--- src/rtl/cb_vm_seq.sv ---
// Sequencer for the covariance-buffer vector-move path: walks a range of row groups,
// issues three CB accesses per group (dense or sparse), then drains the L-deep shift.
module cb_vm_seq #(
  parameter int L       = 4,
  parameter int CB_AW   = 19,
  parameter int ROW_LEN = 10
) (
  input  logic               clk,
  input  logic               sys_rst,
  input  logic               start,
  input  logic               mode,
  input  logic [ROW_LEN-1:0] group_base,
  input  logic [ROW_LEN-1:0] group_num,
  input  logic               hold,
  input  logic [CB_AW-1:0]   cb_base_addr,
  output logic               busy,
  output logic               done,
  output logic [ROW_LEN-1:0] group_cnt,
  output logic               agd_en,
  output logic               ena_new,
  output logic [CB_AW-1:0]   addr_new
);

  localparam int DW = (L > 1) ? $clog2(L) : 1;

  typedef enum logic [2:0] {IDLE, LOAD, ISSUE, GAP, DRAIN, DONE} state_t;

  state_t             state, state_n;
  logic               mode_q;
  logic [ROW_LEN-1:0] base_q, num_q;
  logic [ROW_LEN-1:0] g, g_n;
  logic [ROW_LEN:0]   g_inc;
  logic [1:0]         k, k_n;
  logic [DW-1:0]      drn, drn_n;
  logic               held, last_grp, issue_n;
  logic [ROW_LEN-1:0] grp_base_sel;

  // hold only freezes the sequencing states; IDLE and DONE always advance
  assign held     = hold && (state == LOAD || state == ISSUE || state == GAP || state == DRAIN);
  assign g_inc    = {1'b0, g} + {{ROW_LEN{1'b0}}, 1'b1};
  assign last_grp = g_inc >= {1'b0, num_q};
  assign issue_n  = !held && (state_n == ISSUE);
  assign grp_base_sel = (state == IDLE) ? group_base : base_q;

  always_comb begin
    state_n = state;
    g_n     = g;
    k_n     = k;
    drn_n   = drn;
    if (!held) begin
      case (state)
        IDLE: if (start) begin
          g_n     = '0;
          k_n     = '0;
          drn_n   = '0;
          state_n = (group_num == '0) ? DONE : LOAD;
        end
        LOAD: begin
          state_n = ISSUE;
          k_n     = '0;
        end
        ISSUE, GAP: begin
          if (state == ISSUE && mode_q) begin
            state_n = GAP;
          end else if (k != 2'd2) begin
            k_n     = k + 2'd1;
            state_n = ISSUE;
          end else if (last_grp) begin
            state_n = DRAIN;
            drn_n   = '0;
          end else begin
            state_n = LOAD;
            g_n     = g_inc[ROW_LEN-1:0];
          end
        end
        DRAIN: begin
          if (drn == DW'(L - 1)) state_n = DONE;
          else                   drn_n   = drn + DW'(1);
        end
        DONE:    state_n = IDLE;
        default: state_n = IDLE;
      endcase
    end
  end

  // outputs are registered from the next-state values so they line up with the state they name
  always_ff @(posedge clk or negedge sys_rst) begin
    if (!sys_rst) begin
      state     <= IDLE;
      mode_q    <= 1'b0;
      base_q    <= '0;
      num_q     <= '0;
      g         <= '0;
      k         <= '0;
      drn       <= '0;
      busy      <= 1'b0;
      done      <= 1'b0;
      group_cnt <= '0;
      agd_en    <= 1'b0;
      ena_new   <= 1'b0;
      addr_new  <= '0;
    end else begin
      state <= state_n;
      g     <= g_n;
      k     <= k_n;
      drn   <= drn_n;
      if (state == IDLE && start) begin
        mode_q <= mode;
        base_q <= group_base;
        num_q  <= group_num;
      end
      if (!held && state_n == LOAD) group_cnt <= grp_base_sel + g_n;
      busy     <= (state_n == LOAD) || (state_n == ISSUE) || (state_n == GAP) || (state_n == DRAIN);
      done     <= (state_n == DONE);
      agd_en   <= held ? agd_en : ((state_n == ISSUE || state_n == GAP) && k_n == 2'd1);
      ena_new  <= issue_n;
      addr_new <= issue_n ? cb_base_addr + CB_AW'(k_n) : '0;
    end
  end

endmodule
--- config.mk ---
export PLATFORM = asap7
export DESIGN_NAME = cb_vm_seq
export DESIGN_NICKNAME = d
export VERILOG_FILES = /design/src/rtl/cb_vm_seq.sv
export SDC_FILE = /design/constraint.sdc
export NUM_CORES = 1
export LEC_CHECK = 0
export ABC_AREA = 1
export BUFFER_PORTS_ARGS = -buffer_cell BUFx2_ASAP7_75t_R
export CORE_MARGIN = 1.2
export CORE_UTILIZATION = 55
export CORNER = TC
export CTS_BUF_LIST = BUFx4_ASAP7_75t_R
export CTS_CLUSTER_SIZE = 10
export DETAILED_ROUTE_END_ITERATION = 10
export PLACE_DENSITY_LB_ADDON = 0.1
export SYNTH_ARGS = -nofsm -noshare
export SYNTH_HDL_FRONTEND = slang
export SYNTH_SLANG_ARGS = --single-unit
export TNS_END_PERCENT = 30
--- constraint.sdc ---
# times in ps, capacitances in fF
create_clock -name clk -period 1700 [get_ports clk]
set_input_delay 340 -clock clk [delete_from_list [all_inputs] [get_ports clk]]
set_output_delay 340 -clock clk [all_outputs]
set_load 1 [all_outputs]
==> results of run 1 <==
==> area by class of cell <==
class	instances	area (µm²)	share of cell area [%]
tie	71	3.11	3.48
clock inverter	6	0.452	0.507
inverter	151	6.68	7.49
sequential	71	26.9	30.2
multi-input combinational	410	43.0	48.2
tap	86	2.51	2.81
timing repair buffer	77	5.63	6.31
clock buffer	9	0.919	1.03
==> how the worst max path moves through the flow <==
| stage | to | cells after the start | slack [ps] |
|---|---|---|---|
| after global routing | addr_new[17] | 18 | 843 |
| after floorplan | addr_new[17] | 18 | 867 |
| after global placement | addr_new[17] | 18 | 808 |
| after CTS | addr_new[17] | 18 | 865 |
| after detailed placement | addr_new[17] | 18 | 794 |
| final | addr_new[17] | 18 | 861 |
==> state kept, by name, summed over array words and instances, names as in the netlist <==
signal and flops:
num_q 10, g 10, base_q 10, drn 2
k 2, state 3, agd_en 1, addr_new 19
busy 1, mode_q 1, group_cnt 10, done 1
ena_new 1
==> per-layer routing <==
| layer | track usage [%] | part of all wire (%) |
|---|---|---|
| M2 | 18.7 | 35 |
| M3 | 19.6 | 52 |
| M4 | 3.10 | 9.1 |
| M5 | 3.06 | 4.2 |
| M6 | 0 | 0 |
| M7 | 0 | 0 |
==> stage by stage <==
| stage | cell area, µm² | util, % | std cells | power [W] | hold WS, ps |
|---|---|---|---|---|---|
| detailed placement | 87.8 | 64.0 | 866 | 0.000292 | 58.0 |
| global route | 89.2 | 65.0 | 881 | 0.000335 | 60.3 |
| CTS | 89.2 | 65.0 | 881 | 0.000321 | 57.2 |
| finish | 89.2 | 65.0 | 881 | 0.000320 | 56.8 |
| global placement | 87.8 | 64.0 | 866 | 0.000290 | 56.8 |
| floorplan | 81.0 | - | 718 | 0.000265 | 54.8 |
==> where the power goes <==
group / internal, W / switching (W)
combinational: 0.0000824 / 0.000122
sequential: 0.0000725 / 0.0000139
clock: 0.0000110 / 0.0000180
total: 0.000166 / 0.000154
==> cells in the mapped netlist, types with 7 or more instances <==
library cell / number
OAI21x1: 50
BUFx2: 10
AO21x1: 54
DFFASRHQNx1: 71
NOR2x1: 65
AND3x1: 36
OA21x2: 25
NAND2x1: 47
AND2x2: 17
NOR3x1: 12
XOR2x2: 7
NOR2x2: 7
AOI21x1: 41
INVx1: 147
NAND3x1: 8
NAND2x2: 9
==> worst register-to-register path, delay by kind of cell (launching register included) <==
| kind | cells | stage delay, ps |
|---|---|---|
| adders and majority gates | 1 | 20 |
| DFF | 1 | 95 |
| and+or+nand+nor | 13 | 409 |
| buffers and inverters | 2 | 75 |
| AOI/OAI and AO/OA | 3 | 97 |
==> kinds of logic after synthesis <==
| family | after synthesis | synth area share, % |
|---|---|---|
| AND/OR/NAND/NOR | 216 | 27.4 |
| AO/OA/AOI/OAI | 179 | 24.5 |
| XOR/XNOR | 13 | 2.71 |
| buffers and inverters | 166 | 10.3 |
| flip-flops | 71 | 34.5 |
| adder cells (fa/ha/maj) | 2 | 0.524 |
| other | 1 | 0.0561 |
==> run_results.csv, run 1 <==
group,metric,value,unit
outcome,status,"finished clean",
floorplanning,core,137,µm²
grt,grt_pass1_vias,5546,
clock_network,cts_buffers,9,
clock_network,clk_path_buf_depth,2,
route,drt-m2-wl,518,µm
yosys,ys_ff_latch,71,
placed_design,place.gp.congestion,0.576,
route,dr_wl_m4,135,µm
placed_design,portBuffers,76,
yosys,ys_seq_area_share,34.5,%
timing,rsz0062_at_grt,"no",
timing,finalSetupTns,0,ps
setup_path,reg2reg_setup_slack,984,ps
clock_network,cts_max_level,3,
job,max_cap_viol_count,0,
yosys,async_reset_ff_share,100,%
setup_path,crit_chain,"BUFx2 -> INVx1 -> AND3x1 -> AO21x1 -> OA21x2 -> FAx1 -> INVx1 -> NAND2x1 -> NOR2x1 -> AND3x1 -> AND3x1 -> AND3x1 -> AND3x1 -> AND3x1 -> AND3x1 -> NAND2x1 -> AO21x1 -> NOR2x1",
timing,period_minus_slack,839,ps
setup_path,timing.critical_path.buf_inv,3,
clock_network,clock_sinks,71,
clock_network,cts_hold_buf,0,
final_layout,final_common_cell,"INVx1",
route,dr_total_vias,5655,
final_layout,syn_to_final_growth,14.4,%
clock_network,cts_setup_buffers,0,
timing,setup_ws,861,ps
setup_path,worstReg2RegEnd,"addr_new[17]",
route,drt_iter0_markers,87,
yosys,synth_top_cell_area_share,34.5,%
yosys,synth_area,78.0,µm²
grt,grt_pass1_wl,2500,µm
route,drt-wirelength-per-cell,1.68,µm
power,p_per_area,3590,nW/µm²
timing,slew_headroom,28.9,%
setup_path,crit_required,1743,ps
yosys,yosys_warnings,1,
setup_path,cpMaxStageDelayCell,"AND3x1",
floorplanning,die_area,205,µm²
timing,fmax,1190,MHz
setup_path,critical-path-top-delay-family,"simple AND/OR/NAND/NOR gates",
yosys,avgSynthCellArea,0.120,µm²
grt,grtUsageTotal,9.14,%
floorplanning,start_util,56.8,%
yosys,synthDistinctLibCells,36,
setup_path,rr_worst_depth,19,
setup_path,worstSetupStartpointType,"input pin",
setup_path,worstPathArrival,882,ps
clock_network,root_buffer,"BUFx4",
final_layout,diodes,0,
yosys,synth.area.top_cells,"DFFASRHQNx1 35%, INVx1 8.2%, OAI21x1 7.5%",
final_layout,final_cell_mix,"147 x INVx1, 76 x BUFx2, 71 x DFFASRHQNx1, 71 x TIEHIx1, 65 x NOR2x1",
grt,grt-ovfl-total,0,
clock_network,clk_latency,64,ps
setup_path,worst-path-max-fanout,10,
final_layout,nFillCells,770,
setup_path,path_common_cell,"AND3x1",
clock_network,cts_tree,"done",
floorplanning,io_pins,77,
route,viasPerCell,6.42,
route,route.detailed.drc,0,
timing,setup-violations-final,0,
final_layout,final_nets,837,
setup_path,cp-end-kind,"flip-flop",
min_path,hold_depth,1,
timing,finalCritPeriodShare,49.4,%
route,dr.pass1.iters,2,
min_path,hp-class,"reg2reg",
floorplanning,rows,43,
route,dr_wl_m3,767,µm
yosys,ys_dominant_reg_cell,"DFFASRHQNx1",
route,antenna_left,0,
clock_network,cts_resized,0,
route,finalWirelength,1480,µm
yosys,yosysTopAreaCell,"DFFASRHQNx1",
clock_network,clk_pin_slew,24,ps
final_layout,drive_gt1_share,22.0,%
placed_design,place.detailed.hpwl,1220,µm
timing,clock_skew,4.64,ps
setup_path,crit_path_max_incr_delay,72,ps
timing,tightest_slew,228,ps
floorplanning,die_h,14.3,µm
placed_design,dp_slack,794,ps
power,p_leak,60.4,nW
power,peakVddDrop,974,µV
setup_path,cp-startpoint,"hold",
setup_path,rr_startpoint,"state[2]",
min_path,hold_path_end,"group_cnt[2]",
yosys,synthCells,648,
min_path,min_from,"group_cnt[2]",
grt,grt_max_degree,72,
setup_path,crit_type,"in2reg",
floorplanning,die_w,14.3,µm
timing,slew_viol_final,0,
timing,finalHoldViolCount,0,
Note: power is estimated with default switching activity, not from simulation.
==> run 2, diff against run 1 <==
Clock period 1700 ps to 795 ps, I/O delays scaled along.
==> run_results.csv, run 2 (synthesized netlist as in run 1, its figures left out) <==
group,metric,value,unit
min_path,hold_path_end,"group_cnt[2]",
timing,clock_skew,4.63,ps
floorplanning,rows,43,
setup_path,worstPathArrival,748,ps
timing,hold_ws,55.6,ps
clock_network,clk_pin_slew,22,ps
setup_path,worst-path-max-fanout,13,
floorplanning,die_h,14.3,µm
final_layout,diodes,0,
route,route.detailed.drc,0,
route,dr.pass1.iters,3,
min_path,hp-class,"reg2reg",
placed_design,place.detailed.hpwl,1220,µm
final_layout,final_area,89.3,µm²
final_layout,syn_to_final_growth,14.6,%
setup_path,rr_worst_depth,19,
setup_path,reg2reg_setup_slack,93,ps
final_layout,final_nets,839,
min_path,min_from,"group_cnt[2]",
timing,setup-violations-final,0,
route,drt-wirelength-per-cell,1.70,µm
floorplanning,die_area,205,µm²
clock_network,cts_tree,"done",
setup_path,worstReg2RegEnd,"addr_new[17]",
grt,grt_pass1_vias,5578,
setup_path,path_common_cell,"AND3x1",
setup_path,rr_startpoint,"state[2]",
grt,grt_max_degree,72,
route,drt_iter0_markers,80,
setup_path,critical-path-top-delay-family,"simple AND/OR/NAND/NOR gates",
timing,period_minus_slack,702,ps
outcome,status,"finished clean",
timing,slew_viol_final,0,
placed_design,place_area,88.0,µm²
setup_path,crit_type,"reg2reg",
setup_path,timing.critical_path.buf_inv,2,
timing,finalSetupTns,0,ps
power,peakVddDrop,2190,µV
final_layout,fin_util,65.1,%
final_layout,nFillCells,785,
clock_network,root_buffer,"BUFx4",
route,dr_total_vias,5659,
route,antenna_left,0,
timing,rsz0062_at_grt,"no",
timing,fmax,1420,MHz
clock_network,cts_buffers,9,
timing,finalHoldViolCount,0,
final_layout,final_cell_mix,"147 x INVx1, 76 x BUFx2, 71 x DFFASRHQNx1, 71 x TIEHIx1, 65 x NOR2x1",
grt,grt-ovfl-total,0,
final_layout,regArea,26.9,µm²
floorplanning,core,137,µm²
final_layout,drive_gt1_share,22.2,%
clock_network,clock_sinks,71,
setup_path,crit_path_max_incr_delay,92,ps
timing,finalCritPeriodShare,88.3,%
clock_network,cts_setup_buffers,0,
setup_path,crit_required,841,ps
floorplanning,start_util,56.8,%
route,finalWirelength,1500,µm
clock_network,clk_latency,64,ps
power,p_leak,60.6,nW
route,viasPerCell,6.41,
final_layout,largest_register_ffs,19,
route,top_layer_used,"M5",
grt,grt_pass1_wl,2500,µm
setup_path,worstSetupStartpointType,"flip-flop",
clock_network,clk_path_buf_depth,2,
final_layout,instances_no_fill,883,
min_path,hold_depth,1,
timing,slew_headroom,18.9,%
final_layout,multi_input_area,43.0,µm²
route,dr_wl_m3,768,µm
timing,tightest_slew,260,ps
grt,grtUsageTotal,9.18,%
route,dr_wl_m4,149,µm
clock_network,cts_resized,0,
clock_network,cts_hold_buf,0,
setup_path,crit_chain,"NAND2x1 -> NOR2x1 -> INVx1 -> OA21x2 -> OA21x2 -> NOR2x1 -> FAx1 -> INVx1 -> NAND2x1 -> NOR2x1 -> AND3x1 -> AND3x1 -> AND3x1 -> AND3x1 -> AND3x1 -> AND3x1 -> NAND2x1 -> AO21x1 -> NOR2x1",
floorplanning,io_pins,77,
placed_design,portBuffers,76,
floorplanning,die_w,14.3,µm
route,drt-m2-wl,518,µm
clock_network,cts_max_level,3,
placed_design,placed_cells_incl_taps,868,
job,max_cap_viol_count,0,
final_layout,final_common_cell,"INVx1",
placed_design,place.gp.congestion,0.603,
setup_path,cp-end-kind,"flip-flop",
power,p_per_area,7670,nW/µm²
setup_path,cpMaxStageDelayCell,"DFFASRHQNx1",
final_layout,top_register,"addr_new",
==> run 2: changes by cell type in the layout (fill, tap and decap cells not counted), sizes merged <==
| cell | previous run | this run |
|---|---|---|
| BUF | 86 | 89 |
| INV | 157 | 156 |
==> run 2: stage by stage <==
stage / power (W) / setup slack [ps]
after global routing: 0.000716 / 64.5
after CTS: 0.000687 / 96.0
final: 0.000685 / 93.1
after global placement: 0.000620 / 109
after floorplan: 0.000566 / 143
after detailed placement: 0.000626 / 96.4
==> run 2: layout make-up <==
class	instances	share of cell area (%)
clock buffers	10	1.14
clock inverters	5	0.359
inverters	151	7.48
multi-input cells	410	48.1
flip-flops and latches	71	30.1
well taps	86	2.81
tie cells	71	3.48
repair buffers	79	6.50
==> run 2: where the power goes <==
part / total (W) / leakage [nW] / switching [W] / internal [W]
clock network: 0.0000617 / 1.50 / 0.0000372 / 0.0000245
logic: 0.000438 / 47.8 / 0.000261 / 0.000177
registers: 0.000185 / 11.4 / 0.0000301 / 0.000155
total: 0.000685 / 60.6 / 0.000328 / 0.000357
==> run 2: routing by layer <==
| layer | up-vias | GRT usage (%) |
|---|---|---|
| M7 | - | 0 |
| M6 | 0 | 0 |
| M5 | 0 | 3.40 |
| M4 | 65 | 3.35 |
| M3 | 288 | 19.1 |
| M2 | 3053 | 18.9 |
| M1 | 2253 | - |
==> run 2: worst reg2reg max path, stage by stage (launching register included) <==
cell,delay (ps)
DFFASRHQNx1,92
NAND2x1,22
NOR2x1,52
INVx1,58
OA21x2,42
OA21x2,29
NOR2x1,18
FAx1,20
INVx1,18
NAND2x1,18
NOR2x1,24
AND3x1,41
AND3x1,43
AND3x1,41
AND3x1,41
AND3x1,41
AND3x1,37
NAND2x1,14
AO21x1,25
NOR2x1,10
==> run 2: worst max path at each step <==
stage / startpoint / to / slack, ps / cells past startpoint
floorplan: hold / addr_new[17] / 143 / 18
global placement: hold / addr_new[17] / 109 / 19
detailed placement: state[2] / addr_new[17] / 96 / 19
CTS: state[2] / addr_new[17] / 96 / 19
global route: state[2] / addr_new[17] / 64 / 19
finish: state[2] / addr_new[17] / 93 / 19
